## src/rtl/demux_lane_sched_pkg.sv

```systemverilog
// Shared types for the receive-nibble lane scheduler: FSM states, lane index
// and the lane a fresh configuration starts from.
package demux_sched_pkg;

    localparam int DATA_W_DEF = 4;
    localparam int NUM_LANES  = 2;

    typedef enum logic [1:0] {
        IDLE  = 2'd0,
        RUN   = 2'd1,
        DRAIN = 2'd2
    } sched_state_e;

    typedef logic lane_idx_t;

    // Lane 0 gets the first word when it is enabled; otherwise start on lane 1.
    function automatic lane_idx_t first_lane(input logic [NUM_LANES-1:0] en);
        return en[0] ? 1'b0 : 1'b1;
    endfunction

endpackage

```

## src/rtl/demux_lane_sched_lane_fifo.sv

```systemverilog
// Per-lane holding FIFO. Full and empty come from the registered count; a push
// into a full FIFO is dropped, so a same-cycle pop never frees a slot early.
module lane_fifo #(
    parameter int DATA_W = 4,
    parameter int DEPTH  = 2
) (
    input  logic              clk_4f,
    input  logic              reset,
    input  logic              push,
    input  logic              pop,
    input  logic [DATA_W-1:0] din,
    output logic [DATA_W-1:0] head,
    output logic              empty,
    output logic              full
);

    localparam int PTR_W = (DEPTH > 1) ? $clog2(DEPTH) : 1;
    localparam int CNT_W = $clog2(DEPTH) + 1;
    localparam logic [CNT_W-1:0] FULL_CNT = CNT_W'(DEPTH);

    logic [DATA_W-1:0] mem_q [DEPTH];
    logic [DATA_W-1:0] mem_d [DEPTH];
    logic [PTR_W-1:0]  wr_ptr_q, wr_ptr_d;
    logic [PTR_W-1:0]  rd_ptr_q, rd_ptr_d;
    logic [CNT_W-1:0]  count_q, count_d;
    logic              do_push;
    logic              do_pop;

    assign empty = (count_q == '0);
    assign full  = (count_q == FULL_CNT);
    assign head  = empty ? '0 : mem_q[rd_ptr_q];

    always_comb begin
        mem_d    = mem_q;
        wr_ptr_d = wr_ptr_q;
        rd_ptr_d = rd_ptr_q;
        count_d  = count_q;
        do_push  = push && !full;
        do_pop   = pop && !empty;
        if (do_push) begin
            mem_d[wr_ptr_q] = din;
            wr_ptr_d        = wr_ptr_q + PTR_W'(1);
        end
        if (do_pop) begin
            rd_ptr_d = rd_ptr_q + PTR_W'(1);
        end
        if (do_push && !do_pop) begin
            count_d = count_q + CNT_W'(1);
        end else if (do_pop && !do_push) begin
            count_d = count_q - CNT_W'(1);
        end
    end

    always_ff @(posedge clk_4f) begin
        if (reset) begin
            for (int i = 0; i < DEPTH; i++) begin
                mem_q[i] <= '0;
            end
            wr_ptr_q <= '0;
            rd_ptr_q <= '0;
            count_q  <= '0;
        end else begin
            mem_q    <= mem_d;
            wr_ptr_q <= wr_ptr_d;
            rd_ptr_q <= rd_ptr_d;
            count_q  <= count_d;
        end
    end

endmodule

```

## src/rtl/demux_lane_sched.sv

```systemverilog
// Round-robin steering of the receive nibble stream onto two lane FIFOs, with a
// drain phase around enable changes. DEMUX_LANE_SCHED_STATS_EN adds cnt0/cnt1.
module demux_lane_sched
    import demux_sched_pkg::*;
#(
    parameter int DATA_W = DATA_W_DEF,
    parameter int DEPTH  = 2
) (
    input  logic              clk_4f,
    input  logic              reset,
    input  logic              valid_in,
    input  logic [DATA_W-1:0] data_in,
    output logic              ready_in,
    input  logic [1:0]        lane_en,
    input  logic              ready0,
    input  logic              ready1,
    output logic              validout0,
    output logic              validout1,
    output logic [DATA_W-1:0] dataout0,
    output logic [DATA_W-1:0] dataout1,
    output logic              busy
`ifdef DEMUX_LANE_SCHED_STATS_EN
    ,
    output logic [15:0]       cnt0,
    output logic [15:0]       cnt1
`endif
);

    sched_state_e           state_q, state_d;
    lane_idx_t              sel_q, sel_d;
    logic [NUM_LANES-1:0]   lane_en_q, lane_en_d;

    logic [NUM_LANES-1:0]   fifo_push;
    logic [NUM_LANES-1:0]   fifo_pop;
    logic [NUM_LANES-1:0]   fifo_empty;
    logic [NUM_LANES-1:0]   fifo_full;
    logic [NUM_LANES-1:0]   lane_ready;
    logic [NUM_LANES-1:0]   lane_open;
    logic [DATA_W-1:0]      fifo_head [NUM_LANES];
    logic                   accept;
    lane_idx_t              target;

    assign lane_ready = {ready1, ready0};
    assign lane_open  = lane_en_q & ~fifo_full;

    generate
        for (genvar gi = 0; gi < NUM_LANES; gi++) begin : g_lane
            assign fifo_pop[gi] = !fifo_empty[gi] && lane_ready[gi];

            lane_fifo #(
                .DATA_W (DATA_W),
                .DEPTH  (DEPTH)
            ) u_fifo (
                .clk_4f (clk_4f),
                .reset  (reset),
                .push   (fifo_push[gi]),
                .pop    (fifo_pop[gi]),
                .din    (data_in),
                .head   (fifo_head[gi]),
                .empty  (fifo_empty[gi]),
                .full   (fifo_full[gi])
            );
        end
    endgenerate

    always_comb begin
        state_d   = state_q;
        sel_d     = sel_q;
        lane_en_d = lane_en_q;
        ready_in  = 1'b0;
        accept    = 1'b0;
        fifo_push = '0;
        target    = sel_q;
        case (state_q)
            IDLE: begin
                if (lane_en != '0) begin
                    lane_en_d = lane_en;
                    sel_d     = first_lane(lane_en);
                    state_d   = RUN;
                end
            end
            RUN: begin
                ready_in = |lane_open;
                accept   = valid_in && ready_in;
                // Fall over to the other lane when the preferred one cannot take the word.
                target   = lane_open[sel_q] ? sel_q : ~sel_q;
                if (accept) begin
                    fifo_push[target] = 1'b1;
                    sel_d             = ~target;
                end
                if (lane_en != lane_en_q) begin
                    state_d = DRAIN;
                end
            end
            DRAIN: begin
                if (&fifo_empty) begin
                    lane_en_d = lane_en;
                    sel_d     = first_lane(lane_en);
                    state_d   = (lane_en != '0) ? RUN : IDLE;
                end
            end
            default: begin
                state_d = IDLE;
            end
        endcase
    end

    always_ff @(posedge clk_4f) begin
        if (reset) begin
            state_q   <= IDLE;
            sel_q     <= 1'b0;
            lane_en_q <= '0;
        end else begin
            state_q   <= state_d;
            sel_q     <= sel_d;
            lane_en_q <= lane_en_d;
        end
    end

    assign validout0 = !fifo_empty[0];
    assign validout1 = !fifo_empty[1];
    assign dataout0  = fifo_head[0];
    assign dataout1  = fifo_head[1];
    assign busy      = (state_q != IDLE);

`ifdef DEMUX_LANE_SCHED_STATS_EN
    logic [15:0] cnt_q [NUM_LANES];
    logic [15:0] cnt_d [NUM_LANES];

    always_comb begin
        for (int i = 0; i < NUM_LANES; i++) begin
            cnt_d[i] = cnt_q[i];
            if (fifo_push[i] && (cnt_q[i] != 16'hFFFF)) begin
                cnt_d[i] = cnt_q[i] + 16'd1;
            end
        end
    end

    always_ff @(posedge clk_4f) begin
        if (reset) begin
            for (int i = 0; i < NUM_LANES; i++) begin
                cnt_q[i] <= '0;
            end
        end else begin
            cnt_q <= cnt_d;
        end
    end

    assign cnt0 = cnt_q[0];
    assign cnt1 = cnt_q[1];
`endif

endmodule

```

## config.mk

```make
export PLATFORM = asap7
export DESIGN_NAME = demux_lane_sched
export DESIGN_NICKNAME = d
export VERILOG_FILES = /design/src/rtl/demux_lane_sched_pkg.sv /design/src/rtl/demux_lane_sched_lane_fifo.sv /design/src/rtl/demux_lane_sched.sv
export SDC_FILE = /design/constraint.sdc
export NUM_CORES = 1
export LEC_CHECK = 0
export BUFFER_PORTS_ARGS = -buffer_cell BUFx4_ASAP7_75t_R
export CELL_PAD_IN_SITES_DETAIL_PLACEMENT = 1
export CELL_PAD_IN_SITES_GLOBAL_PLACEMENT = 1
export CORE_MARGIN = 1
export CORE_UTILIZATION = 42
export CORNER = BC
export CTS_CLUSTER_DIAMETER = 10
export DETAILED_ROUTE_END_ITERATION = 16
export PLACE_DENSITY_LB_ADDON = 0.25
export SYNTH_ARGS = -nofsm -noshare
export SYNTH_HDL_FRONTEND = slang
export SYNTH_SLANG_ARGS = --single-unit
```

## constraint.sdc

```tcl
# times in ps, capacitances in fF
create_clock -name clk_4f -period 207 [get_ports clk_4f]
set_input_delay 31.05 -clock clk_4f [delete_from_list [all_inputs] [get_ports clk_4f]]
set_output_delay 31.05 -clock clk_4f [all_outputs]
set_load 2 [all_outputs]
```

; Word-level counts from Yosys, hierarchy flattened
; Index checks and enable logic that the tools add are counted.
[classes]
n_addsub = 8
n_lt_le_gt_ge = 9
n_eq_ne = 9
mux = 39
bitwise = 8
n_reduce_logical = 36
[ops]
columns = op, n
row1 = two-way mux 4 bit, 10
row2 = two-way mux 2 bit, 11
row3 = bitwise mux 8 bit, 2
row4 = logical AND 1 bit, 14
row5 = two-way mux 1 bit, 10
row6 = nonzero test 2 bit, 5
row7 = demux 4 bit (select 1 bit), 2
row8 = "greater-or-equal comparator 2 bit, second input constant", 4
row9 = zero test 1 bit, 8
row10 = "!= test 2 bit, second input constant", 4
row11 = NOT 1 -> 2 bit, 4
row12 = "equality test 2 bit, second input constant", 3
row13 = zero test 2 bit, 3
row14 = case mux 2 bit (3 select lines), 1
row15 = AND reduction 3 bit, 2
row16 = "adder 1 bit, second input constant", 4
row17 = "adder 2 x 1 -> 2 bit, second input constant", 2
row18 = "less-than comparator 1 x 2 -> 1 bit, second input constant", 2
row19 = "less-than comparator 2 x 1 -> 1 bit, second input constant", 2
row20 = case mux 2 bit (2 select lines), 1
row21 = AND reduction 4 bit, 1
row22 = "subtractor 2 x 1 -> 2 bit, second input constant", 2
row23 = case mux 1 bit (3 select lines), 1
row24 = nonzero test 3 bit, 1
row25 = 9 further kinds, 10
[totals]
regBits = 29
input_bits = 11
elab_cells = 122

; Depth between registers and ports, before layout
; Gate-level depths: netlist (run 1).
[depth]
depth_word = 17
depth_mapped = 7

; Modules after synthesis
; Synthesis (run 1) repeated with hierarchy kept, for this count alone.
[hier_totals]
hier_cells = 188
hier_area_um2 = 23.795
[modules_own_cells]
columns = module, instances, cells_per_inst, area_per_inst_um2
row1 = lane_fifo (g_lane[0].u_fifo), 1, 71, 9.025
row2 = lane_fifo (g_lane[1].u_fifo), 1, 70, 8.996
row3 = demux_lane_sched, 1, 47, 5.774

; Worst setup path after synthesis (run 1)
; No wires, ideal clock.
[synth_timing]
path_type = register to register
start = register state_q[1]
end = register g_lane[0].u_fifo.mem_q[3] in the netlist's numbering
setup_ps = 15.2
arrival_time_ps = 158.8
path_slack_ps = 33.0
stages_incl_launch_ff = 8
path_cell_list = DFFHQNx1 > BUFx6f > INVx4 > OR3x2 > OR4x1 > BUFx6f > NAND2x1 > OA211x2
[synth_between]
elab_chain_cells = 3
[synth_rtl]
columns = item, line
row1 = from (decl), demux_lane_sched.sv:29  ; sched_state_e state_q, state_d;
row2 = from (signal assigned), demux_lane_sched.sv:114  ; state_q <= state_d;
row3 = equality test 2 x 1 -> 1 bit, demux_lane_sched.sv:74  ; case (state_q)
row4 = two-way mux 2 bit, demux_lane_sched.sv:74
row5 = logical AND 1 bit, demux_lane_sched_lane_fifo.sv:38  ; do_push = push && !full;
row6 = to (signal assigned), demux_lane_sched_lane_fifo.sv:63  ; mem_q <= mem_d;
row7 = to (decl), demux_lane_sched_lane_fifo.sv:21  ; logic [DATA_W-1:0] mem_q [DEPTH];
; No other way between the ends.
; A chain may end at the register's enable or synchronous reset.

; Worst setup path in the final report (run 1)
[layout_timing]
start = register g_lane[1].u_fifo.count_q[1]
end = output port dataout1[0]
[layout_between]
elab_chain_cells = 2
[layout_rtl]
columns = item, line
row1 = from (decl), demux_lane_sched_lane_fifo.sv:25  ; logic [CNT_W-1:0] count_q, count_d;
row2 = from (signal assigned), demux_lane_sched_lane_fifo.sv:66  ; count_q <= count_d;
row3 = zero test 2 bit, demux_lane_sched_lane_fifo.sv:29  ; assign empty = (count_q == '0);
row4 = two-way mux 4 bit, demux_lane_sched_lane_fifo.sv:31  ; assign head = empty ? '0 : mem_q[rd_ptr_q];
row5 = to (decl), demux_lane_sched.sv:20  ; output logic [DATA_W-1:0] dataout1,
; No other way between the ends.

==> results_dict.tcl, run 1 <==
set metrics [dict create \
    status "finished clean" \
    wl_um 451 \
    crit_buf_inv 2 \
    grt_use_m2_pct 14.3 \
    synthTopCellsByArea "DFFHQNx1 37%, OA211x2 14%, NAND2x1 12%, BUFx6f 4.4%, INVx1 3.4%" \
    grt_pass1_vias 1664 \
    fill_cells 366 \
    endpoint "dataout1[0]" \
    synth_nets 189 \
    max-slew-margin-rel_pct 62.0 \
    syn_avg_cell_area_um2 0.130 \
    yosys_warnings 1 \
    hpwl_um 344 \
    reg2reg_depth 5 \
    syn_inst 178 \
    setup_viol 0 \
    drc 0 \
    crit_cells 4 \
    layout_min_cycle_time_ps 199 \
    boundaryPins 23 \
    slew_viol_final 0 \
    register_area_um2 8.46 \
    pwr-share-seq_pct 44.8 \
    worstPathArrival_ps 168 \
    p_int_uw 389 \
    setup_tns_ps 0 \
    dieArea_um2 88.8 \
    yosys-top-cells-count "33 x NAND2x1, 29 x DFFHQNx1, 27 x OA211x2" \
    clock-sinks 29 \
    m3_usage_pct 12.4 \
    finalCritPeriodShare_pct 96.3 \
    rsz0062_at_grt "false" \
    holdCritStartpoint "reset" \
    drive_gt1_share_pct 41.9 \
    die_h_um 9.42 \
    grt_pass1_wl_um 727 \
    die_w_um 9.42 \
    gp_congestion 0.525 \
    firstDrtPassIters 3 \
    grt_start_max_net_pins 28 \
    ant_nets 0 \
    hp-class "in2reg" \
    leakage_uw 0.0177 \
    critPathLaunch "g_lane[1].u_fifo.count_q[1]$_SDFFE_PP0P_" \
    top_usage_layer "M2" \
    clockBufferDepth 2 \
    io_buffers 22 \
    max_cap_viol_count 0 \
    area_growth_pct 17.6 \
    dpl_cell_area_um2 25.8 \
    fin_area_um2 27.2 \
    final_nets 213 \
    path_clk_slew_ps 22 \
    synth_top_cell_by_area "DFFHQNx1" \
    r2r_start "g_lane[0].u_fifo.count_q[0]$_SDFFE_PP0P_" \
    crit_required_ps 176 \
    grt_usage_pct 6.67 \
    yosys.cell_count.top_type "NAND2x1" \
    rr_endpoint "g_lane[1].u_fifo.mem_q[3]$_SDFFE_PP0P_" \
    cts_tree "done" \
    crit_chain "BUFx3 -> NAND2x1 -> OA211x2 -> BUFx4" \
    vias 1654 \
    worst_pin_slew_ps 121 \
    netSwitchingPower_uw 146 \
    htree_levels 2 \
    antenna_cells 0 \
    synth.distinct_cells 27 \
    worstPathMaxFanout 7 \
    insertion_delay_ps 37 \
    crit_slowest_cell "DFFHQNx1" \
    gr-total-overflow 0 \
    finalHoldViolCount 0 \
    cpLargestDelayFamily "flip-flops" \
    max_freq_mhz 5020 \
    combPwrFrac_pct 19.3 \
    wl_m4_um 26 \
    m4_usage_pct 2.33 \
    root_buffer "BUFx2" \
    cts_made_buffers 5 \
    wl_m2_um 189 \
    initial_utilization_pct 43.2 \
    initialDrtViolationCount 65 \
    worstSetupPathType "reg2out" \
    skew_ps 2.75 \
    rrSetupSlack_ps 15 \
    vdd_ir_drop_max_v 0.00360 \
    ys_ff_latch 29 \
    routed_via_density 6.44 \
    multiInputGateArea_um2 12.2 \
    syn-cell-area_um2 23.1 \
    synth_top_area_share_pct 36.5 \
    synth-async-reset-ratio_pct 0 \
    end_kind "primary output" \
    pwr-share-clk_pct 35.9 \
    switching_share_pct 27.3 \
    rows 27 \
    cpPeakStageDelay_ps 42 \
    routedWlPerCell_um 1.75 \
    power_density_nw_per_um2 19700 \
    ys_seq_area_share_pct 36.5 \
    cp-start-kind "flip-flop" \
    ys.flop_type "DFFHQNx1" \
    core_um2 53.5 \
    wl_m3_um 213 \
]
-- power by group through the flow --
stage	registers, uW	logic (uW)	clock network, uW
floorplan	245	83.7	0
global placement	248	99.7	0
detailed placement	248	102	0
CTS	240	103	195
global route	241	107	202
finish	240	103	192
-- placed cells by master, fill, tap and decap left out, drive strengths merged --
| cell | Yosys | layout |
|---|---|---|
| AND2 | 1 | 1 |
| AOI21 | 5 | 5 |
| AOI211 | 2 | 2 |
| NAND2 | 33 | 33 |
| AO21 | 5 | 5 |
| AO221 | 2 | 2 |
| DFFHQN | 29 | 29 |
| AND3 | 7 | 7 |
| OR4 | 6 | 6 |
| NOR2 | 2 | 2 |
| XOR2 | 3 | 3 |
| OA211 | 27 | 27 |
| OAI21 | 4 | 4 |
| AO211 | 1 | 1 |
| NAND3 | 1 | 1 |
| BUF | 14 | 38 |
| OA21 | 4 | 4 |
| INV | 20 | 21 |
| AND4 | 4 | 4 |
| OR3 | 8 | 8 |
-- what timing repair did --
action / CTS / global route
setup buffers: 1 / 2
hold buffers: 0 / 1
resized for setup: 0 / 1
hold endpoints to repair: 0 / 2
endpoints found under the setup margin: 4 / 8
-- worst min-delay path: stages --
cell     delay, ps
BUFx2           10
BUFx4           17
AOI21x1          6
-- final cells by class --
class | count | area share (%)
multi-input combinational | 115 | 45.0
clock inverter | 1 | 0.268
timing repair buffer | 31 | 11.1
tap | 54 | 5.79
clock buffer | 7 | 3.38
sequential | 29 | 31.1
inverter | 20 | 3.43
-- kinds of logic after synthesis --
kind of cell | synth area share [%]
buffers and inverters | 10.8
XOR/XNOR | 2.08
flip-flops | 36.5
AO/OA/AOI/OAI | 25.6
AND/OR/NAND/NOR | 25.0
-- how the worst min path moves through the flow --
stage,slack (ps),depth (start not counted),to
5_1_grt,10,3,state_q[1]$_SDFFE_PP0P_
4_1_cts,0.7,2,state_q[1]$_SDFFE_PP0P_
2_1_floorplan,26,1,g_lane[1].u_fifo.count_q[0]$_SDFFE_PP0P_
3_3_place_gp,44,2,g_lane[1].u_fifo.count_q[0]$_SDFFE_PP0P_
3_5_place_dp,44,2,state_q[1]$_SDFFE_PP0P_
6_report,13,3,state_q[1]$_SDFFE_PP0P_
-- registers in the layout (all words and copies together), names as in the netlist --
name                    count
g_lane.u_fifo.mem_q        16
g_lane.u_fifo.count_q       4
g_lane.u_fifo.rd_ptr_q      2
g_lane.u_fifo.wr_ptr_q      2
lane_en_q                   2
state_q                     2
sel_q                       1
-- stage by stage --
step	total power (uW)	hold slack, ps	std cells	setup WS [ps]	util (%)
final	535	13.3	257	7.74	50.8
after global routing	550	10.2	257	0.699	50.8
after floorplan	329	25.8	178	33.0	-
after detailed placement	350	44.1	245	18.3	48.2
after global placement	348	44.0	245	20.2	48.2
after CTS	537	0.741	254	0.724	50.2
-- per-layer routing --
| metal | part of all wire [%] | vias up |
|---|---|---|
| M7 | 0 | - |
| M6 | 0 | 0 |
| M5 | 4.7 | 0 |
| M4 | 5.8 | 21 |
| M3 | 47 | 63 |
| M2 | 42 | 903 |
| M1 | - | 667 |
No activity file was read; power rests on OpenSTA's default activity.
==> inputs of run 2 (changes only) <==
CORE_MARGIN = unset   (was 1)
GPL_TIMING_DRIVEN = 0   (was unset)
MAX_ROUTING_LAYER = M5   (was unset)
==> run 2 against run 1 <==
Net effect:
- critical endpoint is now ready_in
- via count is 0.67% higher
- cell count is 1.6% higher
- highest routed layer unchanged
- sequential power hardly changed
- combinational power is 4% higher
- routed wire length is 1.8% lower
- total power is 11% lower
- first-iteration DRC count is 29% lower
- critical path depth is 1 higher
- fmax is 0.38% higher
- clock power is 32% lower
- final area is 1.0% higher
==> results_dict.tcl, run 2 (same netlist as run 1, synthesis figures left out) <==
set metrics [dict create \
    hp-class "in2reg" \
    grt_start_max_net_pins 11 \
    crit_chain "BUFx2 -> INVx1 -> NAND2x1 -> AOI21x1 -> BUFx4" \
    worst_pin_slew_ps 41.7 \
    status "finished clean" \
    drc 0 \
    routedWlPerCell_um 1.70 \
    end_kind "primary output" \
    path_clk_slew_ps 22 \
    clockBufferDepth 2 \
    cp-start-kind "flip-flop" \
    fill_cells 369 \
    finalCritPeriodShare_pct 95.9 \
    die_h_um 9.42 \
    insertion_delay_ps 37 \
    initial_utilization_pct 43.2 \
    rsz0062_at_grt "false" \
    reg_top3 "g_lane.u_fifo.mem_q (16), g_lane.u_fifo.count_q (4)" \
    cpPeakStageDelay_ps 38 \
    setup_viol 0 \
    cpLargestDelayFamily "buffers and inverters" \
    multiInputGateArea_um2 12.2 \
    clock-sinks 29 \
    rows 27 \
    routed_via_density 6.38 \
    root_buffer "BUFx2" \
    firstDrtPassIters 4 \
    worstPathArrival_ps 167 \
    hpwl_um 335 \
    initialDrtViolationCount 46 \
    cts_tree "done" \
    htree_levels 2 \
    ant_nets 0 \
    max-slew-margin-rel_pct 87.0 \
    boundaryPins 23 \
    vias 1665 \
    final_nets 217 \
    grt_pass1_vias 1624 \
    gp_congestion 0.513 \
    setup_tns_ps 0 \
    io_buffers 21 \
    place_ws_ps 22.7 \
    layout_min_cycle_time_ps 198 \
    drive_gt1_share_pct 42.5 \
    dieArea_um2 88.8 \
    cts-resized-gates 0 \
    dp_cells 253 \
    fin_ws_ps 8.50 \
    slew_viol_final 0 \
    crit_slowest_cell "DFFHQNx1" \
    power_density_nw_per_um2 17300 \
    leakage_uw 0.0186 \
    layout.cells.non_filler 261 \
    die_w_um 9.42 \
    final_cell_mix "33 x NAND2x1, 29 x DFFHQNx1, 27 x OA211x2, 21 x BUFx4, 18 x INVx1" \
    finalHoldViolCount 0 \
    grt_usage_pct 8.47 \
    vdd_ir_drop_max_v 0.00325 \
    registers.top_by_ff_count "g_lane.u_fifo.mem_q" \
    gr-total-overflow 0 \
    worstSetupPathType "reg2out" \
    crit_required_ps 176 \
    core_um2 53.5 \
    grt_pass1_wl_um 729 \
    cts_hold_repair.buffers 0 \
    largest_reg_flops 16 \
    cts_made_buffers 5 \
    cts_setup_buffers 0 \
    crit_buf_inv 3 \
    skew_ps 3.10 \
    area_growth_pct 18.8 \
    max_freq_mhz 5040 \
    wl_um 443 \
    worstPathMaxFanout 8 \
    max_cap_viol_count 0 \
    final_common_cell "NAND2x1" \
    register_area_um2 8.46 \
    antenna_cells 0 \
]
-- run 2: cell count changes in the layout (fill, tap and decap cells not counted) --
| cell | previous run | this run |
|---|---|---|
| BUFx24 | 1 | 0 |
| BUFx4f | 1 | 2 |
| BUFx4 | 22 | 21 |
| BUFx3 | 8 | 0 |
| NAND2x1 | 32 | 33 |
| BUFx6f | 0 | 7 |
| NAND2x2 | 1 | 0 |
| BUFx2 | 6 | 12 |
-- run 2: final timing paths --
check,start,end,slack [ps],depth (start not counted)
worst max-delay path,state_q[0]$_SDFFE_PP0P_,ready_in,9,5
worst min-delay path,reset,state_q[1]$_SDFFE_PP0P_,3,2
worst max register to register,g_lane[0].u_fifo.count_q[0]$_SDFFE_PP0P_,g_lane[1].u_fifo.mem_q[1]$_SDFFE_PP0P_,23,6
worst min register to register,g_lane[1].u_fifo.wr_ptr_q$_SDFFE_PP0P_,g_lane[1].u_fifo.wr_ptr_q$_SDFFE_PP0P_,48,2
-- run 2: layer usage --
layer | global-route usage [%] | routed length, um | vias up
M7 | - | 0 | -
M6 | - | 0 | 0
M5 | 2.43 | 15 | 0
M4 | 2.42 | 22 | 21
M3 | 12.1 | 212 | 61
M2 | 14.8 | 192 | 908
M1 | - | - | 675
-- run 2: where the power goes --
part | leakage (uW) | internal (uW) | switching [uW]
Clock | 0.000397 | 52.6 | 78.1
Combinational | 0.0135 | 53.2 | 54.1
Sequential | 0.00476 | 227 | 10.4
-- run 2: worst reg2reg max path: cells and delay by family (launching register included) --
kind	cells	stage delay [ps]
buffers and inverters	2	35
AO/OA/AOI/OAI	2	49
AND/OR/NAND/NOR	2	40
flip-flops	1	54
-- run 2: stage by stage --
stage	hold WS (ps)	utilization [%]	area, um2	power [uW]
final	3.49	51.3	27.5	476
after global routing	1.25	51.3	27.5	488
after CTS	2.19	51.3	27.5	477
after detailed placement	44.1	50.2	26.9	353
after global placement	44.3	50.2	26.9	350
after floorplan	25.8	-	23.1	329
-- run 2: area by class of cell --
type                    instances  share of cell area [%]
inverters                      20                    3.40
clock inverters                 1                   0.265
clock buffers                   7                    2.02
plain buffers                  14                    5.73
well taps                      54                    5.73
repair buffers                 21                    7.80
flip-flops and latches         29                    30.8
multi-input cells             115                    44.3
==> inputs of run 3 (changes only) <==
CELL_PAD_IN_SITES_DETAIL_PLACEMENT = 0   (was 1)
==> run 3 against run 2 <==
Net effect:
- total power is 9.5% higher
- die area is the same
- fmax up 0.82%
- largest cell class unchanged
- largest power group unchanged
==> results_dict.tcl, run 3 (same netlist as run 1, synthesis figures left out) <==
set metrics [dict create \
    clock-sinks 29 \
    area_growth_pct 20.0 \
    reg_top3 "g_lane.u_fifo.mem_q (16), g_lane.u_fifo.count_q (4)" \
    skew_ps 2.95 \
    finalCritPeriodShare_pct 95.1 \
    htree_levels 2 \
    setup_tns_ps 0 \
    final_common_cell "NAND2x1" \
    boundaryPins 23 \
    final_cell_mix "33 x NAND2x1, 29 x DFFHQNx1, 27 x OA211x2, 21 x BUFx4, 18 x INVx1" \
    grt_pass1_vias 1596 \
    fill_cells 280 \
    grt_start_max_net_pins 11 \
    worstSetupPathType "reg2out" \
    drc 0 \
    antenna_cells 0 \
    initial_utilization_pct 43.2 \
    crit_required_ps 176 \
    routedWlPerCell_um 1.57 \
    multiInputGateArea_um2 12.2 \
    wl_um 410 \
    grt_usage_pct 7.97 \
    power_uw 521 \
    io_buffers 21 \
    final_nets 217 \
    worstPathArrival_ps 166 \
    crit_chain "NAND2x1 -> OA211x2 -> BUFx4" \
    gr-total-overflow 0 \
    cts_hold_repair.buffers 0 \
    register_area_um2 8.46 \
    cts_setup_buffers 0 \
    layout_min_cycle_time_ps 197 \
    dieArea_um2 88.8 \
    drive_gt1_share_pct 42.5 \
    core_um2 53.5 \
    status "finished clean" \
    post-route-util_pct 51.9 \
    setup_viol 0 \
    rows 27 \
    ant_nets 0 \
    cp-start-kind "flip-flop" \
    max_cap_viol_count 0 \
    leakage_uw 0.0189 \
    gp_congestion 0.513 \
    worstPathMaxFanout 7 \
    firstDrtPassIters 2 \
    rsz0062_at_grt "false" \
    cpPeakStageDelay_ps 54 \
    finalHoldViolCount 0 \
    slew_viol_final 0 \
    insertion_delay_ps 36 \
    path_clk_slew_ps 21 \
    largest_reg_flops 16 \
    power_density_nw_per_um2 18800 \
    hp-class "in2reg" \
    crit_slowest_cell "DFFHQNx1" \
    root_buffer "BUFx2" \
    cpLargestDelayFamily "flip-flops" \
    die_h_um 9.42 \
    grt_pass1_wl_um 693 \
    registers.top_by_ff_count "g_lane.u_fifo.mem_q" \
    worst_pin_slew_ps 41.4 \
    vias 1636 \
    cts_tree "done" \
    die_w_um 9.42 \
    routed_via_density 6.27 \
    cts_made_buffers 5 \
    hpwl_um 314 \
    crit_buf_inv 1 \
    max-slew-margin-rel_pct 87.1 \
    vdd_ir_drop_max_v 0.00384 \
    initialDrtViolationCount 60 \
    cts-resized-gates 0 \
    max_freq_mhz 5080 \
    end_kind "primary output" \
    clockBufferDepth 2 \
]
==> run 3: changes by cell type in the layout (fill, tap and decap cells not counted) <==
| cell | previous run | this run |
|---|---|---|
| INVx3 | 1 | 0 |
| BUFx12 | 0 | 2 |
| BUFx4f | 2 | 1 |
==> run 3: path summary, 6_finish.rpt <==
kind,from,endpoint,slack [ps],cells after the start
worst min register to register,g_lane[1].u_fifo.wr_ptr_q$_SDFFE_PP0P_,g_lane[1].u_fifo.wr_ptr_q$_SDFFE_PP0P_,48,2
worst max-delay path,g_lane[0].u_fifo.count_q[0]$_SDFFE_PP0P_,dataout0[0],10,3
worst max register to register,g_lane[0].u_fifo.count_q[0]$_SDFFE_PP0P_,g_lane[1].u_fifo.mem_q[2]$_SDFFE_PP0P_,24,6
worst min-delay path,reset,g_lane[1].u_fifo.count_q[0]$_SDFFE_PP0P_,4,2
==> run 3: report_power, final <==
part	leakage [uW]	total [uW]	internal [uW]	switching [uW]
Clock	0.000718	177	103	73.3
Combinational	0.0135	107	53.2	53.4
Sequential	0.00476	238	227	10.2
==> run 3: final cells by class <==
type / count / area share, %
plain buffers: 14 / 5.67
clock buffers: 8 / 3.26
inverters: 20 / 3.36
multi-input cells: 115 / 43.9
flip-flops and latches: 29 / 30.5
well taps: 54 / 5.67
repair buffers: 21 / 7.72
==> run 3: per-stage QoR <==
step / hold slack (ps) / std cells / setup WS [ps] / instance area, um2
2_1_floorplan: 25.8 / 178 / 33.0 / 23.1
3_3_place_gp: 44.3 / 253 / 24.5 / 26.9
3_5_place_dp: 44.1 / 253 / 24.4 / 26.9
4_1_cts: 2.85 / 261 / 9.40 / 27.8
5_1_grt: 1.54 / 261 / 3.24 / 27.8
6_report: 3.79 / 261 / 10.1 / 27.8
==> run 3: metal layers <==
metal,share of wire (%),vias up,wire length (um),track usage [%]
M7,0,-,0,-
M6,0,0,0,-
M5,3.7,0,15,2.24
M4,6.1,18,25,2.05
M3,47,70,191,11.7
M2,43,873,177,13.8
M1,-,675,-,-
